`src/rtl/riscv_wb_pkg.sv`:
```
// Shared types and constants for the RISC-V write-back stage.
// Optional feature macro: RISCV_WB_DMEM_TIMEOUT_EN (data-memory response timeout).
package riscv_wb_pkg;

  localparam int unsigned ILEN           = 32;
  localparam int unsigned EXCEPTION_SIZE = 16;

  localparam int unsigned EXC_LOAD_ACCESS_FAULT  = 5;
  localparam int unsigned EXC_STORE_ACCESS_FAULT = 7;

  localparam logic [6:0] OPC_LOAD   = 7'b000_0011;
  localparam logic [6:0] OPC_STORE  = 7'b010_0011;
  localparam logic [6:0] OPC_OP     = 7'b011_0011;
  localparam logic [6:0] OPC_OP_IMM = 7'b001_0011;
  localparam logic [6:0] OPC_LUI    = 7'b011_0111;
  localparam logic [6:0] OPC_AUIPC  = 7'b001_0111;
  localparam logic [6:0] OPC_JAL    = 7'b110_1111;
  localparam logic [6:0] OPC_JALR   = 7'b110_0111;
  localparam logic [6:0] OPC_SYSTEM = 7'b111_0011;

  localparam logic [2:0] F3_LB  = 3'b000;
  localparam logic [2:0] F3_LH  = 3'b001;
  localparam logic [2:0] F3_LW  = 3'b010;
  localparam logic [2:0] F3_LBU = 3'b100;
  localparam logic [2:0] F3_LHU = 3'b101;

  typedef enum logic {
    IDLE = 1'b0,
    WAIT = 1'b1
  } wb_state_t;

  // Opcodes that produce a register-file result.
  function automatic logic writes_rd(input logic [6:0] opc);
    case (opc)
      OPC_LOAD, OPC_OP, OPC_OP_IMM, OPC_LUI,
      OPC_AUIPC, OPC_JAL, OPC_JALR, OPC_SYSTEM: writes_rd = 1'b1;
      default:                                  writes_rd = 1'b0;
    endcase
  endfunction

endpackage

```
`src/rtl/riscv_wb_if.sv`:
```
// MEM->WB, data-memory response and register-file write signals of the write-back stage.
// master drives the MEM/dmem side; slave is the write-back stage itself.
interface riscv_wb_if
  import riscv_wb_pkg::*;
#(
  parameter int unsigned XLEN = 32
) ();

  logic [XLEN-1:0]           mem_pc;
  logic [ILEN-1:0]           mem_instr;
  logic                      mem_bubble;
  logic [EXCEPTION_SIZE-1:0] mem_exception;
  logic [XLEN-1:0]           mem_r;
  logic [XLEN-1:0]           mem_memadr;

  logic                      dmem_ack;
  logic                      dmem_err;
  logic [XLEN-1:0]           dmem_q;

  logic                      wb_stall;
  logic [XLEN-1:0]           wb_pc;
  logic [ILEN-1:0]           wb_instr;
  logic                      wb_bubble;
  logic [EXCEPTION_SIZE-1:0] wb_exception;
  logic                      wb_we;
  logic [4:0]                wb_dst;
  logic [XLEN-1:0]           wb_r;

  modport master (
    output mem_pc, mem_instr, mem_bubble, mem_exception, mem_r, mem_memadr,
    output dmem_ack, dmem_err, dmem_q,
    input  wb_stall, wb_pc, wb_instr, wb_bubble, wb_exception, wb_we, wb_dst, wb_r
  );

  modport slave (
    input  mem_pc, mem_instr, mem_bubble, mem_exception, mem_r, mem_memadr,
    input  dmem_ack, dmem_err, dmem_q,
    output wb_stall, wb_pc, wb_instr, wb_bubble, wb_exception, wb_we, wb_dst, wb_r
  );

endinterface

```
`src/rtl/riscv_wb_ldalign.sv`:
```
// Load data alignment: picks the addressed byte/half-word lane and sign/zero-extends it.
module riscv_wb_ldalign
  import riscv_wb_pkg::*;
#(
  parameter int unsigned XLEN = 32
) (
  input  logic [2:0]      funct3,
  input  logic [1:0]      adr,
  input  logic [XLEN-1:0] q,
  output logic [XLEN-1:0] r_c
);

  logic [7:0]  byte_c;
  logic [15:0] half_c;

  // Lane selection; half-words only look at adr[1].
  always_comb begin
    byte_c = q[7:0];
    case (adr)
      2'd0:    byte_c = q[7:0];
      2'd1:    byte_c = q[15:8];
      2'd2:    byte_c = q[23:16];
      default: byte_c = q[31:24];
    endcase
    half_c = adr[1] ? q[31:16] : q[15:0];
  end

  always_comb begin
    r_c = q;
    case (funct3)
      F3_LB:   r_c = {{(XLEN-8){byte_c[7]}}, byte_c};
      F3_LBU:  r_c = {{(XLEN-8){1'b0}}, byte_c};
      F3_LH:   r_c = {{(XLEN-16){half_c[15]}}, half_c};
      F3_LHU:  r_c = {{(XLEN-16){1'b0}}, half_c};
      default: r_c = q;
    endcase
  end

endmodule

```
`src/rtl/riscv_wb.sv`:
```
// RISC-V write-back stage: waits for data-memory responses, aligns load data, drives the RF write port.
// Optional macro RISCV_WB_DMEM_TIMEOUT_EN: retire a memory access as faulted after DMEM_TIMEOUT stall cycles.
module riscv_wb
  import riscv_wb_pkg::*;
#(
  parameter int unsigned XLEN         = 32,
  parameter int unsigned PC_INIT      = 32'h200,
  parameter int unsigned DMEM_TIMEOUT = 255
) (
  input  logic        clk,
  input  logic        rstn,
  riscv_wb_if.slave   bus
);

  localparam logic [EXCEPTION_SIZE-1:0] LD_FAULT_MASK =
    EXCEPTION_SIZE'(1) << EXC_LOAD_ACCESS_FAULT;
  localparam logic [EXCEPTION_SIZE-1:0] ST_FAULT_MASK =
    EXCEPTION_SIZE'(1) << EXC_STORE_ACCESS_FAULT;

  wb_state_t                 state, state_n;
  logic [6:0]                opcode_c;
  logic [2:0]                funct3_c;
  logic [4:0]                dst_c;
  logic                      is_load_c, is_store_c;
  logic                      squash_c, memop_c, tmo_c, stall_c, fault_c, we_c;
  logic [EXCEPTION_SIZE-1:0] exc_c;
  logic [XLEN-1:0]           ld_r_c, r_c;
  logic                      unused_adr;

  assign opcode_c   = bus.mem_instr[6:0];
  assign funct3_c   = bus.mem_instr[14:12];
  assign dst_c      = bus.mem_instr[11:7];
  assign is_load_c  = (opcode_c == OPC_LOAD);
  assign is_store_c = (opcode_c == OPC_STORE);
  assign unused_adr = ^bus.mem_memadr[XLEN-1:2];

  // A retiring exception flushes MEM, so whatever sits there now is discarded.
  assign squash_c = |bus.wb_exception;
  assign memop_c  = !bus.mem_bubble && ~|bus.mem_exception && !squash_c
                    && (is_load_c || is_store_c);

  assign stall_c     = memop_c && !bus.dmem_ack && !tmo_c;
  assign bus.wb_stall = rstn && stall_c;

`ifdef RISCV_WB_DMEM_TIMEOUT_EN
  localparam int unsigned CNT_W = $clog2(DMEM_TIMEOUT + 1);

  logic [CNT_W-1:0] cnt, cnt_n;

  // Counts stall cycles of the pending access; reaching DMEM_TIMEOUT releases the stall.
  assign tmo_c = (state == WAIT) && (cnt == CNT_W'(DMEM_TIMEOUT));

  always_comb begin
    cnt_n = '0;
    if (stall_c) cnt_n = (state == IDLE) ? CNT_W'(1) : cnt + CNT_W'(1);
  end

  always_ff @(posedge clk or negedge rstn) begin
    if (!rstn) cnt <= '0;
    else       cnt <= cnt_n;
  end
`else
  logic unused_tmo;

  assign tmo_c      = 1'b0;
  assign unused_tmo = ^32'(DMEM_TIMEOUT);
`endif

  always_ff @(posedge clk or negedge rstn) begin
    if (!rstn) state <= IDLE;
    else       state <= state_n;
  end

  always_comb begin
    state_n = state;
    case (state)
      IDLE:    if (stall_c)  state_n = WAIT;
      WAIT:    if (!stall_c) state_n = IDLE;
      default: state_n = IDLE;
    endcase
  end

  riscv_wb_ldalign #(
    .XLEN (XLEN)
  ) u_ldalign (
    .funct3 (funct3_c),
    .adr    (bus.mem_memadr[1:0]),
    .q      (bus.dmem_q),
    .r_c    (ld_r_c)
  );

  // A timeout is reported exactly like an error response.
  assign fault_c = memop_c && ((bus.dmem_ack && bus.dmem_err) || tmo_c);

  always_comb begin
    exc_c = bus.mem_exception;
    if (fault_c) exc_c = exc_c | (is_load_c ? LD_FAULT_MASK : ST_FAULT_MASK);
  end

  assign r_c  = is_load_c ? ld_r_c : bus.mem_r;
  assign we_c = !bus.mem_bubble && ~|exc_c && (dst_c != 5'd0) && writes_rd(opcode_c);

  always_ff @(posedge clk or negedge rstn) begin
    if (!rstn) begin
      bus.wb_pc        <= XLEN'(PC_INIT);
      bus.wb_instr     <= '0;
      bus.wb_bubble    <= 1'b1;
      bus.wb_exception <= '0;
      bus.wb_we        <= 1'b0;
      bus.wb_dst       <= '0;
      bus.wb_r         <= '0;
    end else if (!stall_c) begin
      bus.wb_pc        <= bus.mem_pc;
      bus.wb_instr     <= bus.mem_instr;
      bus.wb_bubble    <= bus.mem_bubble || squash_c;
      bus.wb_exception <= squash_c ? '0 : exc_c;
      bus.wb_we        <= we_c && !squash_c;
      bus.wb_dst       <= dst_c;
      bus.wb_r         <= r_c;
    end
  end

endmodule
```
`src/flat_wrapper.sv`:
```
// flat-port wrapper written by rule: the top's interface ports become plain ports
module riscv_wb_flat import riscv_wb_pkg::*;
#(
  parameter int unsigned XLEN         = 32,
  parameter int unsigned PC_INIT      = 32'h200,
  parameter int unsigned DMEM_TIMEOUT = 255
)
  (clk, rstn, bus_mem_pc, bus_mem_instr, bus_mem_bubble, bus_mem_exception, bus_mem_r, bus_mem_memadr, bus_dmem_ack, bus_dmem_err, bus_dmem_q, bus_wb_stall, bus_wb_pc, bus_wb_instr, bus_wb_bubble, bus_wb_exception, bus_wb_we, bus_wb_dst, bus_wb_r);
  riscv_wb_if #(.XLEN(XLEN)) bus_i ();
  input  logic clk;
  input  logic rstn;
  input wire logic [$bits(bus_i.mem_pc)-1:0] bus_mem_pc;
  input wire logic [$bits(bus_i.mem_instr)-1:0] bus_mem_instr;
  input wire logic [$bits(bus_i.mem_bubble)-1:0] bus_mem_bubble;
  input wire logic [$bits(bus_i.mem_exception)-1:0] bus_mem_exception;
  input wire logic [$bits(bus_i.mem_r)-1:0] bus_mem_r;
  input wire logic [$bits(bus_i.mem_memadr)-1:0] bus_mem_memadr;
  input wire logic [$bits(bus_i.dmem_ack)-1:0] bus_dmem_ack;
  input wire logic [$bits(bus_i.dmem_err)-1:0] bus_dmem_err;
  input wire logic [$bits(bus_i.dmem_q)-1:0] bus_dmem_q;
  output wire logic [$bits(bus_i.wb_stall)-1:0] bus_wb_stall;
  output wire logic [$bits(bus_i.wb_pc)-1:0] bus_wb_pc;
  output wire logic [$bits(bus_i.wb_instr)-1:0] bus_wb_instr;
  output wire logic [$bits(bus_i.wb_bubble)-1:0] bus_wb_bubble;
  output wire logic [$bits(bus_i.wb_exception)-1:0] bus_wb_exception;
  output wire logic [$bits(bus_i.wb_we)-1:0] bus_wb_we;
  output wire logic [$bits(bus_i.wb_dst)-1:0] bus_wb_dst;
  output wire logic [$bits(bus_i.wb_r)-1:0] bus_wb_r;
  assign bus_i.mem_pc = bus_mem_pc;
  assign bus_i.mem_instr = bus_mem_instr;
  assign bus_i.mem_bubble = bus_mem_bubble;
  assign bus_i.mem_exception = bus_mem_exception;
  assign bus_i.mem_r = bus_mem_r;
  assign bus_i.mem_memadr = bus_mem_memadr;
  assign bus_i.dmem_ack = bus_dmem_ack;
  assign bus_i.dmem_err = bus_dmem_err;
  assign bus_i.dmem_q = bus_dmem_q;
  assign bus_wb_stall = bus_i.wb_stall;
  assign bus_wb_pc = bus_i.wb_pc;
  assign bus_wb_instr = bus_i.wb_instr;
  assign bus_wb_bubble = bus_i.wb_bubble;
  assign bus_wb_exception = bus_i.wb_exception;
  assign bus_wb_we = bus_i.wb_we;
  assign bus_wb_dst = bus_i.wb_dst;
  assign bus_wb_r = bus_i.wb_r;
  riscv_wb #(.XLEN(XLEN), .PC_INIT(PC_INIT), .DMEM_TIMEOUT(DMEM_TIMEOUT)) u_core (.clk(clk), .rstn(rstn), .bus(bus_i));
endmodule
```
`config.mk`:
```
export PLATFORM = ihp-sg13g2
export DESIGN_NAME = riscv_wb_flat
export DESIGN_NICKNAME = d
export VERILOG_FILES = /design/src/rtl/riscv_wb_pkg.sv /design/src/rtl/riscv_wb_if.sv /design/src/rtl/riscv_wb_ldalign.sv /design/src/rtl/riscv_wb.sv /design/src/flat_wrapper.sv
export SDC_FILE = /design/constraint.sdc
export NUM_CORES = 1
export LEC_CHECK = 0
export BUFFER_PORTS_ARGS = -buffer_cell sg13g2_buf_1
export CAP_MARGIN = 15
export CORE_UTILIZATION = 46
export CTS_BUF_LIST = sg13g2_buf_16
export DETAILED_ROUTE_END_ITERATION = 7
export PLACE_DENSITY = 0.78
export SLEW_MARGIN = 20
export SYNTH_ARGS = -nofsm -noshare
export SYNTH_HDL_FRONTEND = slang
export SYNTH_SLANG_ARGS = --single-unit
```
`constraint.sdc`:
```
create_clock -name clk -period 1.4 [get_ports clk]
set_input_delay 0.21 -clock clk [delete_from_list [all_inputs] [get_ports clk]]
set_output_delay 0.21 -clock clk [all_outputs]
set_load 0.01 [all_outputs]
```
`ihp-sg13g2_excerpts/config.mk`:
```
# Excerpt of ihp-sg13g2/config.mk
# A value set with ?= is a default, which the design's own settings replace.
export DONT_USE_CELLS += \
sg13g2_lgcp_1 \
sg13g2_sighold \
sg13g2_slgcp_1 \
sg13g2_dfrbp_2
export IO_PLACER_V ?= Metal2
export IO_PLACER_H ?= Metal3
export MIN_ROUTING_LAYER    ?= Metal2
export MAX_ROUTING_LAYER    ?= Metal5
```
`ihp-sg13g2_excerpts/tech.lef`:
```
# Excerpt of ihp-sg13g2/lef/sg13g2_tech.lef
LAYER Metal2
  TYPE ROUTING ;
  DIRECTION VERTICAL ;
  PITCH 0.48 ;
  WIDTH 0.20 ;
END Metal2
LAYER Metal3
  TYPE ROUTING ;
  DIRECTION HORIZONTAL ;
  PITCH 0.42 ;
  WIDTH 0.20 ;
END Metal3
LAYER Metal4
  TYPE ROUTING ;
  DIRECTION VERTICAL ;
  PITCH 0.48 ;
  WIDTH 0.20 ;
END Metal4
LAYER Metal5
  TYPE ROUTING ;
  DIRECTION HORIZONTAL ;
  PITCH 0.42 ;
  WIDTH 0.20 ;
END Metal5
# Excerpt of ihp-sg13g2/lef/sg13g2_stdcell.lef
SITE CoreSite
  CLASS CORE ;
  SIZE 0.48 BY 3.78 ;
END CoreSite
```
`ihp-sg13g2_excerpts/setRC.tcl`:
```
# Excerpt of ihp-sg13g2/setRC.tcl
# kohm/um and pF/um, for estimates until the routed wires are extracted.
set_layer_rc -layer Metal2 -resistance 2.53519E-03 -capacitance 1.69121E-04
set_layer_rc -layer Metal3 -resistance 1.54329E-03 -capacitance 1.82832E-04
set_layer_rc -layer Metal4 -resistance 6.31424E-04 -capacitance 1.66454E-04
set_layer_rc -layer Metal5 -resistance 6.84051E-04 -capacitance 8.57431E-05
set_wire_rc -signal -resistance 2.07259E-03 -capacitance 1.73072E-04
set_wire_rc -clock -resistance 2.48603E-03 -capacitance 1.44812E-04
```
`ihp-sg13g2_excerpts/cells.lib`:
```
/* An excerpt, not the whole library; the values are those that the flow read. Cells: for some kinds
   of gate, the type with the most instances after synthesis of the first run. Some cells of the
   worst setup path after synthesis of the first run are included. Some of that path's arcs have
   their delay table, with only the index points near the path's slews and loads. Other cells,
   attributes and tables are omitted. */
/* ihp-sg13g2/lib/sg13g2_stdcell_typ_1p20V_25C.lib */
library (sg13g2_stdcell_typ_1p20V_25C) {
  delay_model : table_lookup;
  capacitive_load_unit (1,pf);
  leakage_power_unit : "1pW";
  time_unit : "1ns";
  voltage_unit : "1V";
  input_threshold_pct_fall : 50;
  input_threshold_pct_rise : 50;
  nom_temperature : 25;
  nom_voltage : 1.2;
  output_threshold_pct_fall : 50;
  output_threshold_pct_rise : 50;
  slew_lower_threshold_pct_fall : 20;
  slew_lower_threshold_pct_rise : 20;
  slew_upper_threshold_pct_fall : 80;
  slew_upper_threshold_pct_rise : 80;
  operating_conditions (sg13g2_stdcell_typ_1p20V_25C) {
    process : 1;
    temperature : 25;
    voltage : 1.2;
  }
  lu_table_template (TIMING_DELAY_7x7ds1) {
    variable_1 : input_net_transition;
    variable_2 : total_output_net_capacitance;
  }
  cell (sg13g2_a21oi_1) {
    area : 9.072;
    cell_leakage_power : 114.477;
    pin (Y) {
      direction : "output";
      function : "!((A1*A2)+B1)";
      max_capacitance : 0.3;
    }
    pin (A1) {
      direction : "input";
      capacitance : 0.00301392;
    }
    pin (A2) {
      direction : "input";
      capacitance : 0.00304949;
    }
    pin (B1) {
      direction : "input";
      capacitance : 0.00287829;
    }
  }
  cell (sg13g2_and2_1) {
    area : 9.072;
    pin (X) {
      direction : "output";
      function : "(A*B)";
      max_capacitance : 0.3;
      timing () {
        related_pin : "B";
        timing_sense : positive_unate;
        timing_type : combinational;
        cell_rise (TIMING_DELAY_7x7ds1) {
          index_1 ("0.0186, 0.0966");
          index_2 ("0.001, 0.0234, 0.039");
          values ( \
            "0.0708644, 0.139707, 0.183297", \
            "0.101782, 0.171414, 0.21506" \
          );
        }
      }
    }
    pin (A) {
      direction : "input";
      capacitance : 0.00254256;
    }
    pin (B) {
      direction : "input";
      capacitance : 0.00253612;
    }
  }
  cell (sg13g2_and4_1) {
    area : 14.5152;
    pin (X) {
      direction : "output";
      function : "(A*B*C*D)";
      max_capacitance : 0.3;
      timing () {
        related_pin : "D";
        timing_sense : positive_unate;
        timing_type : combinational;
        cell_rise (TIMING_DELAY_7x7ds1) {
          index_1 ("0.0966, 0.174");
          index_2 ("0.001, 0.0234");
          values ( \
            "0.167619, 0.250848", \
            "0.188147, 0.272422" \
          );
        }
      }
    }
    pin (A) {
      direction : "input";
      capacitance : 0.00236977;
    }
    pin (B) {
      direction : "input";
      capacitance : 0.00249579;
    }
    pin (C) {
      direction : "input";
      capacitance : 0.00249119;
    }
    pin (D) {
      direction : "input";
      capacitance : 0.00249915;
    }
  }
  cell (sg13g2_buf_16) {
    area : 45.36;
    pin (X) {
      direction : "output";
      function : "A";
      max_capacitance : 4.8;
      timing () {
        related_pin : "A";
        timing_sense : positive_unate;
        timing_type : combinational;
        cell_rise (TIMING_DELAY_7x7ds1) {
          index_1 ("0.0186, 0.0966");
          index_2 ("0.001, 0.3744, 0.624");
          values ( \
            "0.0559696, 0.129942, 0.174003", \
            "0.09361, 0.168776, 0.212744" \
          );
        }
      }
    }
    pin (A) {
      direction : "input";
      capacitance : 0.0170499;
    }
  }
  cell (sg13g2_buf_4) {
    area : 14.5152;
    pin (X) {
      direction : "output";
      function : "A";
      max_capacitance : 1.2;
      timing () {
        related_pin : "A";
        timing_sense : positive_unate;
        timing_type : combinational;
        cell_fall (TIMING_DELAY_7x7ds1) {
          index_1 ("0.0186, 0.0966");
          index_2 ("0.001, 0.0936, 0.156");
          values ( \
            "0.0624446, 0.126646, 0.162059", \
            "0.0998451, 0.165055, 0.200625" \
          );
        }
      }
    }
    pin (A) {
      direction : "input";
      capacitance : 0.00370215;
    }
  }
  cell (sg13g2_buf_8) {
    area : 23.5872;
    pin (X) {
      direction : "output";
      function : "A";
      max_capacitance : 2.4;
      timing () {
        related_pin : "A";
        timing_sense : positive_unate;
        timing_type : combinational;
        cell_rise (TIMING_DELAY_7x7ds1) {
          index_1 ("0.0186, 0.0966");
          index_2 ("0.001, 0.1872, 0.312");
          values ( \
            "0.0558704, 0.128711, 0.172578", \
            "0.0936785, 0.167695, 0.211413" \
          );
        }
      }
    }
    pin (A) {
      direction : "input";
      capacitance : 0.00856578;
    }
  }
  cell (sg13g2_dfrbpq_1) {
    area : 48.9888;
    cell_leakage_power : 510.516;
    pin (Q) {
      direction : "output";
      function : "IQ";
      max_capacitance : 0.3;
    }
    pin (CLK) {
      direction : "input";
      capacitance : 0.00276968;
    }
    pin (D) {
      direction : "input";
      capacitance : 0.00141962;
    }
    pin (RESET_B) {
      direction : "input";
      capacitance : 0.00508666;
    }
    ff (IQ,IQN) {
      clear : "RESET_B'";
      clocked_on : "CLK";
      next_state : "D";
    }
  }
  cell (sg13g2_mux2_1) {
    area : 18.144;
    cell_leakage_power : 246.339;
    pin (X) {
      direction : "output";
      function : "(!S*A0)+(S*A1)";
      max_capacitance : 0.3;
    }
    pin (A0) {
      direction : "input";
      capacitance : 0.00278055;
    }
    pin (A1) {
      direction : "input";
      capacitance : 0.00288461;
    }
    pin (S) {
      direction : "input";
      capacitance : 0.00505031;
    }
  }
  cell (sg13g2_nand2_2) {
    area : 10.8864;
    cell_leakage_power : 160.595;
    pin (Y) {
      direction : "output";
      function : "!(A*B)";
      max_capacitance : 0.6;
    }
    pin (A) {
      direction : "input";
      capacitance : 0.00559162;
    }
    pin (B) {
      direction : "input";
      capacitance : 0.00571313;
    }
  }
  cell (sg13g2_nor3_2) {
    area : 16.3296;
    pin (Y) {
      direction : "output";
      function : "!(A+B+C)";
      max_capacitance : 0.6;
      timing () {
        related_pin : "C";
        timing_sense : negative_unate;
        timing_type : combinational;
        cell_rise (TIMING_DELAY_7x7ds1) {
          index_1 ("0.0186, 0.0966");
          index_2 ("0.001, 0.0468");
          values ( \
            "0.0462979, 0.253526", \
            "0.0695274, 0.282839" \
          );
        }
      }
    }
    pin (A) {
      direction : "input";
      capacitance : 0.00575969;
    }
    pin (B) {
      direction : "input";
      capacitance : 0.0057518;
    }
    pin (C) {
      direction : "input";
      capacitance : 0.00557185;
    }
  }
  cell (sg13g2_o21ai_1) {
    area : 9.072;
    cell_leakage_power : 126.64;
    pin (Y) {
      direction : "output";
      function : "!((A1+A2)*B1)";
      max_capacitance : 0.3;
    }
    pin (A1) {
      direction : "input";
      capacitance : 0.00337155;
    }
    pin (A2) {
      direction : "input";
      capacitance : 0.0033406;
    }
    pin (B1) {
      direction : "input";
      capacitance : 0.00320963;
    }
  }
  cell (sg13g2_or4_1) {
    area : 14.5152;
    pin (X) {
      direction : "output";
      function : "(A+B+C+D)";
      max_capacitance : 0.3;
      timing () {
        related_pin : "A";
        timing_sense : positive_unate;
        timing_type : combinational;
        cell_fall (TIMING_DELAY_7x7ds1) {
          index_1 ("0.0186, 0.0966");
          index_2 ("0.001, 0.0234");
          values ( \
            "0.186325, 0.273292", \
            "0.21251, 0.299456" \
          );
        }
      }
    }
    pin (A) {
      direction : "input";
      capacitance : 0.00258785;
    }
    pin (B) {
      direction : "input";
      capacitance : 0.00249715;
    }
    pin (C) {
      direction : "input";
      capacitance : 0.00246439;
    }
    pin (D) {
      direction : "input";
      capacitance : 0.00238229;
    }
  }
}
```
# After elaboration in Yosys (flattened, before gate mapping)
# Cells that the tools add are included.
dict set report op_classes {
  eq_ne 14
  n_mux 8
  bitwise_logic 1
  reduce_logical 25
}
# cell n
set op_table {}
lappend op_table {{32-bit case mux with 4 select lines} 1}
lappend op_table {{16-bit 2-to-1 mux} 3}
lappend op_table {{16-bit OR reduction} 3}
lappend op_table {{32-bit 2-to-1 mux} 1}
lappend op_table {{8-bit case mux with 3 select lines} 1}
lappend op_table {{7-bit by 6-bit equality test with 1-bit output, second input constant} 3}
lappend op_table {{7-bit equality test, second input constant} 3}
lappend op_table {{16-bit OR} 1}
lappend op_table {{7-bit by 5-bit equality test with 1-bit output, second input constant} 2}
lappend op_table {{1-bit logical AND} 11}
lappend op_table {{8-bit 2-to-1 mux} 1}
lappend op_table {{8-bit OR reduction} 1}
lappend op_table {{7-bit by 2-bit equality test with 1-bit output, second input constant} 1}
lappend op_table {{3-bit equality test, second input constant} 2}
lappend op_table {{1-bit zero test} 5}
lappend op_table {{5-bit nonzero test} 1}
lappend op_table {{3-bit by 1-bit equality test with 1-bit output, second input constant} 1}
lappend op_table {{3-bit zero test} 1}
lappend op_table {{2-bit by 1-bit equality test with 1-bit output, second input constant} 1}
lappend op_table {{2-bit equality test, second input constant} 1}
lappend op_table {{2-bit zero test} 1}
lappend op_table {{1-bit logical OR} 2}
lappend op_table {{1-bit 2-to-1 mux} 1}
dict set report totals {
  regBits 119
  in_bits 181
  output_inout_bits 120
  word_cells 55
}

# Longest topological paths before layout
# Gate-level depths: netlist of the first run.
dict set report depth {
  depth_word 13
  mapped_depth 9
}

# Modules after synthesis
# Synthesis of the first run repeated with hierarchy kept, for this count alone.
dict set report unflattened {
  hier_cells 459
  area_unflattened_um2 10392.2
}
# module n_inst cells_each area_per_inst_um2 seq_area_each_um2
set by_module_without_submodules {}
lappend by_module_without_submodules {riscv_wb 1 322 8972.2 5584.7}
lappend by_module_without_submodules {riscv_wb_ldalign 1 137 1420.0 0.0}

# Least setup slack after synthesis of the first run
# Ideal clock, no wire load.
dict set report synth_timing {
  kind {input port to output port}
  startpoint {input port bus_mem_instr[3]}
  endpoint {output port bus_wb_stall}
  t_arrival_ps 1138
  slack_ps 52
  cell_stages 8
  path_buffers 4
  cell_sequence {or4_1 > buf_4 > nor3_2 > and4_1 > buf_8 > buf_16 > buf_8 > and2_1}
}
dict set report synth_between {
  elab_chain_len 5
  elab_cells_between_ends 6
  classes_between {eq/ne (2); reduce/logical (4)}
}
# item line_no
set synth_rtl {}
lappend synth_rtl {{start: declaration} flat_wrapper.sv:13} ;# input wire logic [$bits(bus_i.mem_instr)-1:0] bus_mem_instr;
lappend synth_rtl {{7-bit by 2-bit equality test with 1-bit output / 7-bit by 6-bit equality test with 1-bit output (equally long branches)} {riscv_wb.sv:33, riscv_wb.sv:34}}
lappend synth_rtl {{1-bit logical OR (*)} riscv_wb.sv:40} ;# && (is_load_c || is_store_c);
lappend synth_rtl {{1-bit logical AND (*)} riscv_wb.sv:40}
lappend synth_rtl {{1-bit logical AND (*)} riscv_wb.sv:42} ;# assign stall_c = memop_c && !bus.dmem_ack && !tmo_c;
lappend synth_rtl {{1-bit logical AND (*)} riscv_wb.sv:43} ;# assign bus.wb_stall = rstn && stall_c;
lappend synth_rtl {{end: declaration} flat_wrapper.sv:21} ;# output wire logic [$bits(bus_i.wb_stall)-1:0] bus_wb_stall;
# Every way passes the cells marked *; elsewhere a longest branch is shown, timed or not.

# Worst setup path after layout of the first run
dict set report layout_timing {
  startpoint {register, netlist name u_core.bus.wb_exception[14]}
  endpoint {output port bus_wb_stall}
}
dict set report layout_between {
  elab_chain_len 6
}
# item line_no
set layout_rtl {}
lappend layout_rtl {{16-bit OR reduction} riscv_wb.sv:38} ;# assign squash_c = |bus.wb_exception;
lappend layout_rtl {{1-bit zero test} riscv_wb.sv:39} ;# assign memop_c = !bus.mem_bubble && ~|bus.mem_exception && !squash_c
lappend layout_rtl {{1-bit logical AND} riscv_wb.sv:39}
lappend layout_rtl {{1-bit logical AND} riscv_wb.sv:40}
lappend layout_rtl {{1-bit logical AND} riscv_wb.sv:42}
lappend layout_rtl {{1-bit logical AND} riscv_wb.sv:43}
# No other way between the ends.

# Use of the excerpt's cells after synthesis of the first run
# cell n total_area_um2
set synth_cells_by_type {}
lappend synth_cells_by_type {dfrbpq_1 114 5584.7}
lappend synth_cells_by_type {mux2_1 58 1052.4}
lappend synth_cells_by_type {o21ai_1 52 471.7}
lappend synth_cells_by_type {a21oi_1 29 263.1}
lappend synth_cells_by_type {nand2_2 25 272.2}
lappend synth_cells_by_type {and2_1 24 217.7}
lappend synth_cells_by_type {buf_8 9 212.3}
lappend synth_cells_by_type {buf_4 5 72.6}
lappend synth_cells_by_type {buf_16 4 181.4}
lappend synth_cells_by_type {and4_1 3 43.5}
lappend synth_cells_by_type {nor3_2 2 32.7}
lappend synth_cells_by_type {or4_1 1 14.5}
lappend synth_cells_by_type {{types not in the excerpt (19)} 175 1814.1}
lappend synth_cells_by_type {total 501 10232.9}

# Cell delays on the worst setup path before layout of the first run
# Ideal clock, no wire load.
dict set report synth_path_start {
  kind {input port to output port}
  port_arrival_ns 0.2100
}
# cell arc edges in_slew_ns fanout load_cap_pF cell_delay_ns t_out_ns
set synth_path_arcs {}
lappend synth_path_arcs {or4_1 {A -> X} {fall -> fall} 0.0000 1 0.0036 0.1900 0.4000}
lappend synth_path_arcs {buf_4 {A -> X} {fall -> fall} 0.0438 5 0.0190 0.0870 0.4870}
lappend synth_path_arcs {nor3_2 {C -> Y} {fall -> rise} 0.0302 3 0.0083 0.0828 0.5698}
lappend synth_path_arcs {and4_1 {D -> X} {rise -> rise} 0.0993 1 0.0087 0.1970 0.7668}
lappend synth_path_arcs {buf_8 {A -> X} {rise -> rise} 0.0609 7 0.0696 0.1034 0.8702}
lappend synth_path_arcs {buf_16 {A -> X} {rise -> rise} 0.0490 10 0.0841 0.0872 0.9574}
lappend synth_path_arcs {buf_8 {A -> X} {rise -> rise} 0.0359 10 0.0340 0.0772 1.0346}
lappend synth_path_arcs {and2_1 {B -> X} {rise -> rise} 0.0310 1 0.0100 0.1035 1.1381}
dict set report synth_capture {
  t_arrival_ns 1.1381
  t_required_ns 1.1900
  slack_ns 0.0519
}

==> results of run 1 <==
## power groups by stage
stage	sequential [mW]	combinational, mW	clock (mW)
finish	4.53	0.543	6.78
global route	4.54	0.595	6.97
CTS	4.53	0.547	6.78
detailed placement	4.55	0.533	0
global placement	4.54	0.516	0
floorplan	4.57	0.176	0
## metrics by stage
stage / std cells / util / hold slack [ns] / TNS [ns]
after detailed placement: 835 / 0.579 / 0.277 / -6.93
after floorplan: 501 / - / 0.281 / 0
after global placement: 835 / 0.579 / 0.272 / -4.70
after CTS: 902 / 0.688 / 0.0509 / -2.31
final: 907 / 0.690 / 0.0719 / -0.445
after global routing: 907 / 0.690 / 0.0556 / -5.45
## how the worst max path moves through the flow
stage	startpoint	to	depth (start not counted)	slack, ns
global route	u_core.bus.wb_exception[10]	bus_wb_stall	7	-0.19
finish	u_core.bus.wb_exception[14]	bus_wb_stall	6	-0.10
floorplan	bus_mem_instr[3]	bus_wb_stall	8	0.05
global placement	bus_mem_exception[0]	u_core.bus.wb_r[2]	8	-0.12
CTS	u_core.bus.wb_exception[4]	bus_wb_stall	7	-0.14
detailed placement	bus_mem_exception[0]	u_core.bus.wb_r[6]	8	-0.15
## placed cells by master (no fill, tap or decap), drive strengths merged
| cell | count |
|---|---|
| a21oi | 30 |
| dfrbpq | 114 |
| nor2 | 1 |
| nand4 | 3 |
| a21o | 22 |
| or2 | 1 |
| nand2 | 32 |
| or4 | 1 |
| a22oi | 8 |
| and4 | 3 |
| nor3 | 21 |
| o21ai | 52 |
| and2 | 24 |
| or3 | 1 |
| and3 | 17 |
| buf | 436 |
| nand2b | 2 |
| nand3 | 1 |
| mux2 | 58 |
| nor4 | 11 |
| nor2b | 15 |
| inv | 37 |
| a221oi | 17 |
## what timing repair did
item,in CTS,in global routing
gates resized for setup,14,2
setup buffers,4,6
endpoints found under the hold margin,0,0
gates cloned,0,0
endpoints found under the setup margin,30,91
pin swaps,1,1
## worst max-delay path, cell delays in order, from the launching register on
cell and delay [ns]:
dfrbpq_1 0.18, nor4_2 0.18, and4_1 0.21, and4_1 0.18, buf_8 0.09, and2_1 0.09, buf_2 0.09
## state kept, by name, summed over array words and instances, names as in the netlist
register and cells:
u_core.bus.wb_we 1, u_core.bus.wb_exception 16, u_core.bus.wb_r 32, u_core.bus.wb_bubble 1
u_core.bus.wb_pc 32, u_core.bus.wb_instr 32
## per-layer routing
layer / track usage / vias to the layer above / part of all wire
Metal4: 0.00742 / 0 / 0.044
Metal3: 0.175 / 205 / 0.44
Metal2: 0.296 / 2531 / 0.52
Metal1: - / 2672 / -
Metal5: 0 / - / 0
## cell type report
class	instances	area share
Timing Repair Buffer	387	0.216
Sequential cell	114	0.369
Multi-Input combinational cell	320	0.255
Inverter	23	0.00827
Clock buffer	49	0.147
Clock inverter	14	0.00503
## kinds of logic after synthesis
family / Yosys count
flops: 114
mux: 58
buf+inv: 67
compound gates: 129
simple gates: 133
==> summary.md, run 1 <==
| Metric | Value |
|---|---|
| Outcome | finished, violations left |
| Failing checks | fanout limit, setup timing |
| Tot Pwr | 11.9 mW |
| Min-delay worst type | input pin to flop |
| Max-fanout violation count | 1 |
| Post-synthesis mux area share | 0.103 |
| Final-stage net count | 1,076 |
| Worst path required time | roughly 1.2 ns |
| XOR/XNOR Fraction of Synth Area | 0 |
| Reg-to-Reg End | u_core.bus.wb_r[17] |
| Pre-CTS setup slack | -0.155 ns |
| Cell area after synthesis | between 10,000 and 15,000 um^2 |
| Net Sw Frac | 0.173 |
| Hold_buf cts | 0 |
| Post-synthesis sequential area ratio | 0.546 |
| Predominant post-synthesis flop cell | dfrbpq_1 |
| Final ANT Viol Nets | 0 |
| Die ar. | 33,900 um^2 |
| Clock power share | 0.572 |
| Synth top area share | 0.546 |
| Netlist cell types | 31 |
| Synth Net Count | 682 |
| Post-route minimum period | between 1.5 and 2 ns |
| H-tree depth | 5 |
| Worst skew pair latency | approximately 0.28 ns |
| Final period util | 1.07 |
| Worst setup EP type | output pin |
| I/O pin total | 301 |
| Multi-input gate area | 3860 um^2 |
| Core ar. | between 20,000 and 25,000 um^2 |
| Clock root cell | buf_16 |
| Final Skew | slightly above 0.009 ns |
| First-pass GRT wire length | roughly 44 mm |
| Syn_area_per_cell | between 20 and 25 um^2 |
| Relative slew slack | 0.871 |
| Worst hold start | bus_mem_pc[9] |
| Largest family of logic cells by synthesized area | simple AND/OR/NAND/NOR gates |
| Worst R2R Setup Slack | -0.04 ns |
| PD cells | between 700 and 800 nW/um^2 |
| Critical path class | flop to output pin |
| Fmax | 665 MHz |
| # diodes | 0 |
| Post-synthesis simple-gate area fraction | 0.140 |
| Routed wire length per instance | ~33 um |
| RR Startpoint | u_core.bus.wb_exception[14] |
| RSZ-0062 raised after global routing | true |
| Share of cells above drive strength 1 | 0.143 |
| Placer Congestion | 0.586 |
| DR DRC count | 0 |
| Longest Clk Path Bufs | 3 |
| Num CTS Buffers | between 40 and 50 |
| P_int | around 9.8 mW |
| Vias | roughly 5,400 |
| Port bufs | 270 |
| Worst min-delay path endpoint | u_core.bus.wb_pc[9] |
| Final-report setup violation count | 22 |
| Chip Width | between 150 and 200 um |
| Drt initial violations | roughly 500 |
| FF+latch area | 5590 um^2 |
| Combinational Power Share | 0.046 |
| Worst R2R Path Depth | 9 |
| Post-synth top cells | dfrbpq_1, mux2_1, o21ai_1, a21oi_1, nand2_2 |
| Routed length on Metal3 | around 13 mm |
| Yosys warning count | 1 |
| Synth top area cells | dfrbpq_1, mux2_1, o21ai_1 |
| Net Sw Power | 2.05 mW |
| Initial antenna violation count | 0 |
| Critical path peak fanout | 2 |
| Setup WS post-layout | -0.105 ns |
| Max-slew violation count | 0 |
| Worst Tran Pin Value | between 0.3 and 0.4 ns |
| CTS sink cnt | between 100 and 150 |
| DRT Pass-1 Iters | 4 |
| Seq pwr share | 0.382 |
| Wire length on Metal4 | ~1.3 mm |
| DP Wirelength | between 20 and 25 mm |
| Compound-Gate Fraction of Synth Area | 0.133 |
| Flop and latch count out of synthesis | between 100 and 150 |
| Maxcap violations | 0 |
| Hold-critical path depth | 2 |
| Initial Utilization | 0.467 |
| CTS tree | done |
| Aggregate global routing overflow | 0 |
| Vias in the first global route | about 5,600 |
| Detailed Route WL | between 30 and 40 mm |
| Vias per cell | ~6.0 |
| All-Layer GR Usage | 0.116 |
| # fillers | 929 |
| WL Metal2 | approximately 16 mm |
| Pin count of the biggest net entering global routing | 17 |
| Critical path arrival | 1.29 ns |
| # rows | 39 |
| Area Overhead vs Synth | 47.9% |
| Well Taps | 0 |
| Top-count cell post-synth | dfrbpq_1 |
| Final hold viol count | 0 |
| VDD IR max | about 0.0077 V |
| Die Y | roughly 180 um |
| Syn Inst Count | ~500 |
| Leakage power | approximately 580 nW |
| Dpl cell area | around 13,000 um^2 |
| Post-route cell area | 15,100 um^2 |
| Clock slew at reported path FFs | approximately 0.020 ns |
| Post-synth top area cell | dfrbpq_1 |
| Startpoint Class | flop |
Note: power is estimated with default switching activity, not from simulation.
==> run 2, diff against run 1 <==
--- a/config.mk
+++ b/config.mk
@@ -12,4 +12,5 @@
 export DETAILED_ROUTE_END_ITERATION = 7
 export PLACE_DENSITY = 0.78
+export SETUP_SLACK_MARGIN = 0.4
 export SLEW_MARGIN = 20
 export SYNTH_ARGS = -nofsm -noshare
==> constraint.sdc (replaced) <==
create_clock -name clk -period 1.8 [get_ports clk]
set_input_delay 0 -clock clk [delete_from_list [all_inputs] [get_ports clk]]
set_output_delay 0 -clock clk [all_outputs]
set_load 0.01 [all_outputs]
==> summary.md, run 2 (same netlist as run 1, synthesis figures left out) <==
| Metric | Value |
|---|---|
| CTS sink cnt | 114 (unchanged) |
| CP cell instances | nor4_2 > and4_1 > and4_2 > buf_8 > buf_4 > buf_8 > mux2_1 |
| Worst skew pair latency | 0.28 ns (about the same) |
| Startpoint Class | flop |
| Final ANT Viol Nets | 0 (unchanged) |
| Die ar. | 33,900 um^2 (unchanged) |
| Worst path required time | 1.96 ns (+0.77 ns) |
| Port bufs | 270 (unchanged) |
| Vias in the first global route | 6,125 (+9.9%) |
| DR DRC count | 0 (unchanged) |
| First-pass GRT wire length | 50.3 mm (+15%) |
| Failing checks | fanout limit |
| Most frequent cells in the layout | buf_1, dfrbpq_1, dlygate4sd3_1, mux2_1, o21ai_1 |
| Aggregate global routing overflow | 0 (unchanged) |
| Max-fanout violation count | 1 (unchanged) |
| Die Y | 184 um (unchanged) |
| Clock slew at reported path FFs | 0.02 ns (about the same) |
| Worst Tran Pin Value | 0.378 ns (+0.0557 ns) |
| Max incr delay on CP | 0.21 ns (about the same) |
| Vias | 6,262 (+16%) |
| CTS tree | done |
| Cell mode on critical path | buf_8 |
| Chip Width | 184 um (unchanged) |
| Area Overhead vs Synth | 61.6% |
| I/O pin total | 301 (unchanged) |
| Commonest non-fill, non-tap cell in the layout | buf_1 |
| Placer Congestion | 0.587 (+0.10%) |
| DP Wirelength | 22.1 mm (-3.5%) |
| Worst setup EP type | flop |
| Relative slew slack | 0.849 (-0.0222) |
| Setup TNS Final | 0 ns (+0.445 ns) |
| Share of cells above drive strength 1 | 0.126 (-0.0178) |
| Tot Pwr | 9.42 mW (-21%) |
| Critical path peak fanout | 8 (+6) |
| Post-route minimum period | between 1 and 1.5 ns |
| Top flop regs | u_core.bus.wb_instr x32, u_core.bus.wb_pc x32, u_core.bus.wb_r x32 |
| VDD IR max | 0.0102 V (+31%) |
| Critical path arrival | 1.57 ns (+0.28 ns) |
| RSZ-0062 raised after global routing | true |
| Final-stage net count | 1,157 (+7.5%) |
| Pin count of the biggest net entering global routing | 17 (unchanged) |
| Longest Clk Path Bufs | 3 (unchanged) |
| Num CTS Buffers | 49 (unchanged) |
| # rows | 39 (unchanged) |
| Final Skew | 0.0138 ns (+0.00458 ns) |
| Core ar. | 21,900 um^2 (unchanged) |
| DRT Pass-1 Iters | 5 (+1) |
| Critical path class | flop to flop |
| CP max stage cell | and4_1 |
| Max-slew violation count | 0 (unchanged) |
| Cell family with most CP delay | simple AND/OR/NAND/NOR gates |
| Routed wire length per instance | 35.9 um (+8.5%) |
| All-Layer GR Usage | 0.134 (+0.0182) |
| Leakage power | 527 nW (-9.5%) |
| Initial antenna violation count | 0 (unchanged) |
| Final-report setup violation count | 0 (-100%) |
| Fmax | slightly above 700 MHz |
| Outcome | finished, violations left |
| Initial Utilization | 0.467 (unchanged) |
| PD cells | 569 nW/um^2 (-27%) |
| # diodes | 0 (unchanged) |
| Clock root cell | buf_16 |
| Maxcap violations | 0 (unchanged) |
| Drt initial violations | 756 (+51%) |
| Detailed Route WL | 35.5 mm (+18%) |
| Final hold viol count | 0 (unchanged) |
| Vias per cell | 6.34 (+6.3%) |
| H-tree depth | 5 (unchanged) |
| Min-delay worst type | input pin to flop |
| Well Taps | 0 (unchanged) |
| Buf/Inv on CP | 3 (+1) |
| Final period util | 0.785 |
[run 2: layout make-up]
class	instances	area [um^2]
clock buffer	49	2220
multi-input combinational	320	3870
inverter	23	125
timing repair buffer	468	4660
sequential	114	5590
clock inverter	14	76.2
fill	813	5390
[run 2: worst min-delay path, cell delays in order]
cell and delay (ns):
buf_1 0.05, inv_1 0.04, a221oi_1 0.07, a21o_1 0.08
[run 2: final timing paths]
path	startpoint	to	slack [ns]	cells past startpoint
min reg2reg	u_core.bus.wb_r[26]	u_core.bus.wb_r[26]	0.28	2
min	bus_mem_r[10]	u_core.bus.wb_r[10]	0.009	4
min in group asynchronous	rstn	u_core.bus.wb_pc[0]	0.13	1
max	u_core.bus.wb_exception[4]	u_core.bus.wb_instr[26]	0.39	7
max reg2reg	u_core.bus.wb_exception[4]	u_core.bus.wb_instr[26]	0.39	7
max in group asynchronous	rstn	u_core.bus.wb_instr[20]	1.02	4
[run 2: what timing repair did]
action | 4_1_cts | 5_1_grt
hold buffers | 109 | 0
pin swaps | 3 | 6
endpoints found under the setup margin | 81 | 87
endpoints found under the hold margin | 110 | 0
setup buffers | 8 | 12
resized for setup | 15 | 33
[run 2: layer usage]
layer,global-route usage,routed length [um],vias up
Metal1,-,-,2845
Metal2,0.360,18200,3030
Metal3,0.186,14400,379
Metal4,0.0130,2870,8
Metal5,0,24,-
[run 2: power breakdown]
| group | total (mW) | internal [mW] | switching (mW) |
|---|---|---|---|
| logic | 0.576 | 0.303 | 0.273 |
| registers | 3.53 | 3.48 | 0.0500 |
| clock network | 5.31 | 3.96 | 1.35 |
| total | 9.42 | 7.74 | 1.68 |
[run 2: through the flow]
stage / hold slack (ns) / setup slack [ns] / util / instances / area [um^2]
after CTS: 0.00172 / 0.375 / 0.743 / 976 / 16300
after floorplan: 0.0707 / 0.612 / - / 501 / 10200
final: 0.00883 / 0.388 / 0.754 / 988 / 16500
after global routing: 0.0185 / 0.287 / 0.754 / 988 / 16500
after detailed placement: 0.144 / 0.181 / 0.551 / 796 / 12100
after global placement: 0.133 / 0.248 / 0.551 / 796 / 12100
==> run 3, diff against run 2 <==
clock period = 1.45 ns   (was 1.8 ns; I/O delays follow)
==> summary.md, run 3 (same netlist as run 1, synthesis figures left out) <==
| Metric | Value |
|---|---|
| Num CTS Buffers | 49 (unchanged) |
| Max-fanout violation count | 1 (unchanged) |
| Vias in the first global route | 6,147 (+0.36%) |
| DP Wirelength | 21.9 mm (-0.48%) |
| Commonest non-fill, non-tap cell in the layout | buf_1 |
| Longest Clk Path Bufs | 3 (unchanged) |
| Max-slew violation count | 0 (unchanged) |
| I/O pin total | 301 (unchanged) |
| VDD IR max | 0.0180 V (+77%) |
| Maxcap violations | 0 (unchanged) |
| Placed cells | 805 (+1.1%) |
| Startpoint Class | flop |
| Final-report setup violation count | 16 (+16) |
| Worst skew pair latency | 0.29 ns (about the same) |
| Fmax | 665 MHz (-6.1%) |
| Vias | 6,457 (+3.1%) |
| Final hold viol count | 0 (unchanged) |
| Initial antenna violation count | 0 (unchanged) |
| Top flop regs | u_core.bus.wb_instr x32, u_core.bus.wb_pc x32, u_core.bus.wb_r x32 |
| Final period util | 1.04 (+0.253) |
| Worst Tran Pin Value | 0.374 ns (-0.00436 ns) |
| Die Y | 184 um (unchanged) |
| DRT Pass-1 Iters | 5 (unchanged) |
| Final ANT Viol Nets | 0 (unchanged) |
| Worst min-delay path endpoint | u_core.bus.wb_r[17] |
| Routed length on Metal3 | 15.0 mm (+4.5%) |
| DR DRC count | 0 (unchanged) |
| Net Sw Power | 2.16 mW (+29%) |
| Clock slew at reported path FFs | 0.02 ns (about the same) |
| Critical path class | flop to flop |
| Share of cells above drive strength 1 | 0.147 (+0.0211) |
| Worst hold start | bus_mem_r[17] |
| Placer Congestion | 0.568 (-3.2%) |
| Well Taps | 0 (unchanged) |
| Relative slew slack | 0.851 (+0.00174) |
| Hold-critical path depth | 3 (-1) |
| Die ar. | 33,900 um^2 (unchanged) |
| All-Layer GR Usage | 0.135 (+0.000262) |
| Pre-CTS setup slack | 0.0257 ns (-0.155 ns) |
| Critical path arrival | 1.65 ns (+0.08 ns) |
| Post-Layout Cell Count | 1,016 (+2.8%) |
| Final-stage net count | 1,184 (+2.3%) |
| Core Util, Final | 0.803 (+0.0489) |
| CTS tree | done |
| # diodes | 0 (unchanged) |
| WL Metal2 | 19.9 mm (+9.2%) |
| Clock root cell | buf_16 |
| Core ar. | 21,900 um^2 (unchanged) |
| First-pass GRT wire length | 50.3 mm (+0.16%) |
| Wire length on Metal4 | 3.04 mm (+6.1%) |
| # rows | 39 (unchanged) |
| Port bufs | 270 (unchanged) |
| Setup WS post-layout | -0.0541 ns (-0.442 ns) |
| Vias per cell | 6.36 (+0.27%) |
| Area Overhead vs Synth | 72.1% |
| RSZ-0062 raised after global routing | true |
| PD cells | 669 nW/um^2 (+17%) |
| Initial Utilization | 0.467 (unchanged) |
| P_int | 9.62 mW (+24%) |
| Net Sw Frac | 0.184 (+0.00559) |
| Most frequent cells in the layout | buf_1, dlygate4sd3_1, dfrbpq_1, buf_16, mux2_1 |
| Reg-to-Reg End | u_core.bus.wb_exception[5] |
| Clock power share | 0.566 (+0.002) |
| Worst R2R Setup Slack | -0.05 ns (-0.44 ns) |
| RR Startpoint | u_core.bus.wb_exception[9] |
| Final Skew | 0.0165 ns (+0.00273 ns) |
| Routed wire length per instance | 37.4 um (+4.1%) |
| Critical path peak fanout | 7 (-1) |
| Chip Width | 184 um (unchanged) |
| Worst R2R Path Depth | 12 (+5) |
| H-tree depth | 5 (unchanged) |
| Seq pwr share | 0.372 (-0.003) |
| Failing checks | fanout limit, setup timing |
| Aggregate global routing overflow | 0 (unchanged) |
| Worst path required time | 1.60 ns (-0.36 ns) |
| CTS sink cnt | 114 (unchanged) |
| Detailed Route WL | 38.0 mm (+7.1%) |
| Post-route minimum period | 1.50 ns (+0.0918 ns) |
| Worst setup EP type | flop |
| Drt initial violations | 692 (-8.5%) |
| Pin count of the biggest net entering global routing | 17 (unchanged) |
| Min-delay worst type | input pin to flop |
| Combinational Power Share | 0.062 (about the same) |
| Leakage power | 500 nW (-5.1%) |
| Outcome | finished, violations left |
==> run 3: cell types whose count changed in the layout (fill, tap and decap cells not counted), sizes merged <==
cell,change
buf,+27
inv,+1
==> run 3: final cells by class <==
type | instances | area, um^2
inverter | 23 | 125
multi-input combinational | 320 | 3880
sequential | 114 | 5600
fill | 714 | 4320
clock buffer | 49 | 2220
clock inverter | 15 | 81.6
timing repair buffer | 495 | 5700
==> run 3: repair_timing <==
item / CTS / global route
setup buffers: 20 / 18
endpoints found under the setup margin: 111 / 115
hold buffers: 109 / 0
endpoints found under the hold margin: 108 / 0
resized for setup: 36 / 59
pin swaps: 6 / 10
==> run 3: worst max-delay path, stage by stage, from the launching register on <==
cell and delay [ns]:
dfrbpq_2 0.18, nor4_2 0.17, buf_1 0.10, buf_1 0.07, buf_1 0.07, buf_2 0.08
buf_2 0.07, buf_2 0.06, nand4_1 0.12, buf_1 0.11, a21oi_2 0.12, buf_8 0.11
nor2b_1 0.09
==> run 3: through the flow <==
step	power, mW	hold WS, ns	instance area, um^2	setup TNS (ns)
final	11.8	0.000114	17600	-0.580
after global routing	12.0	-0.0113	17600	-1.75
after CTS	11.6	0.000203	16800	0
after detailed placement	4.88	0.143	12200	0
after global placement	4.86	0.131	12200	0
after floorplan	4.58	0.0721	10300	0
==> run 3: power by group through the flow <==
stage | sequential [mW] | combinational [mW] | clock [mW]
CTS | 4.37 | 0.683 | 6.55
global route | 4.39 | 0.777 | 6.85
global placement | 4.38 | 0.480 | 0
floorplan | 4.41 | 0.170 | 0
finish | 4.38 | 0.725 | 6.67
detailed placement | 4.39 | 0.493 | 0
==> run 3: worst max path at each step <==
stage	startpoint	endpoint	slack (ns)
after detailed placement	u_core.bus.wb_exception[10]	u_core.bus.wb_pc[20]	0.03
after global placement	u_core.bus.wb_exception[10]	u_core.bus.wb_pc[20]	0.07
after floorplan	u_core.bus.wb_exception[10]	u_core.bus.wb_instr[13]	0.30
after CTS	u_core.bus.wb_exception[11]	bus_wb_stall	0.04
after global routing	u_core.bus.wb_exception[9]	u_core.bus.wb_exception[4]	-0.13
final	u_core.bus.wb_exception[9]	u_core.bus.wb_exception[5]	-0.05
==> run 3: metal layers <==
| metal | share of wire | vias up | GRT usage |
|---|---|---|---|
| Metal5 | 0.00079 | - | 0 |
| Metal3 | 0.40 | 396 | 0.190 |
| Metal4 | 0.080 | 7 | 0.00795 |
| Metal2 | 0.52 | 3151 | 0.360 |
| Metal1 | - | 2903 | - |
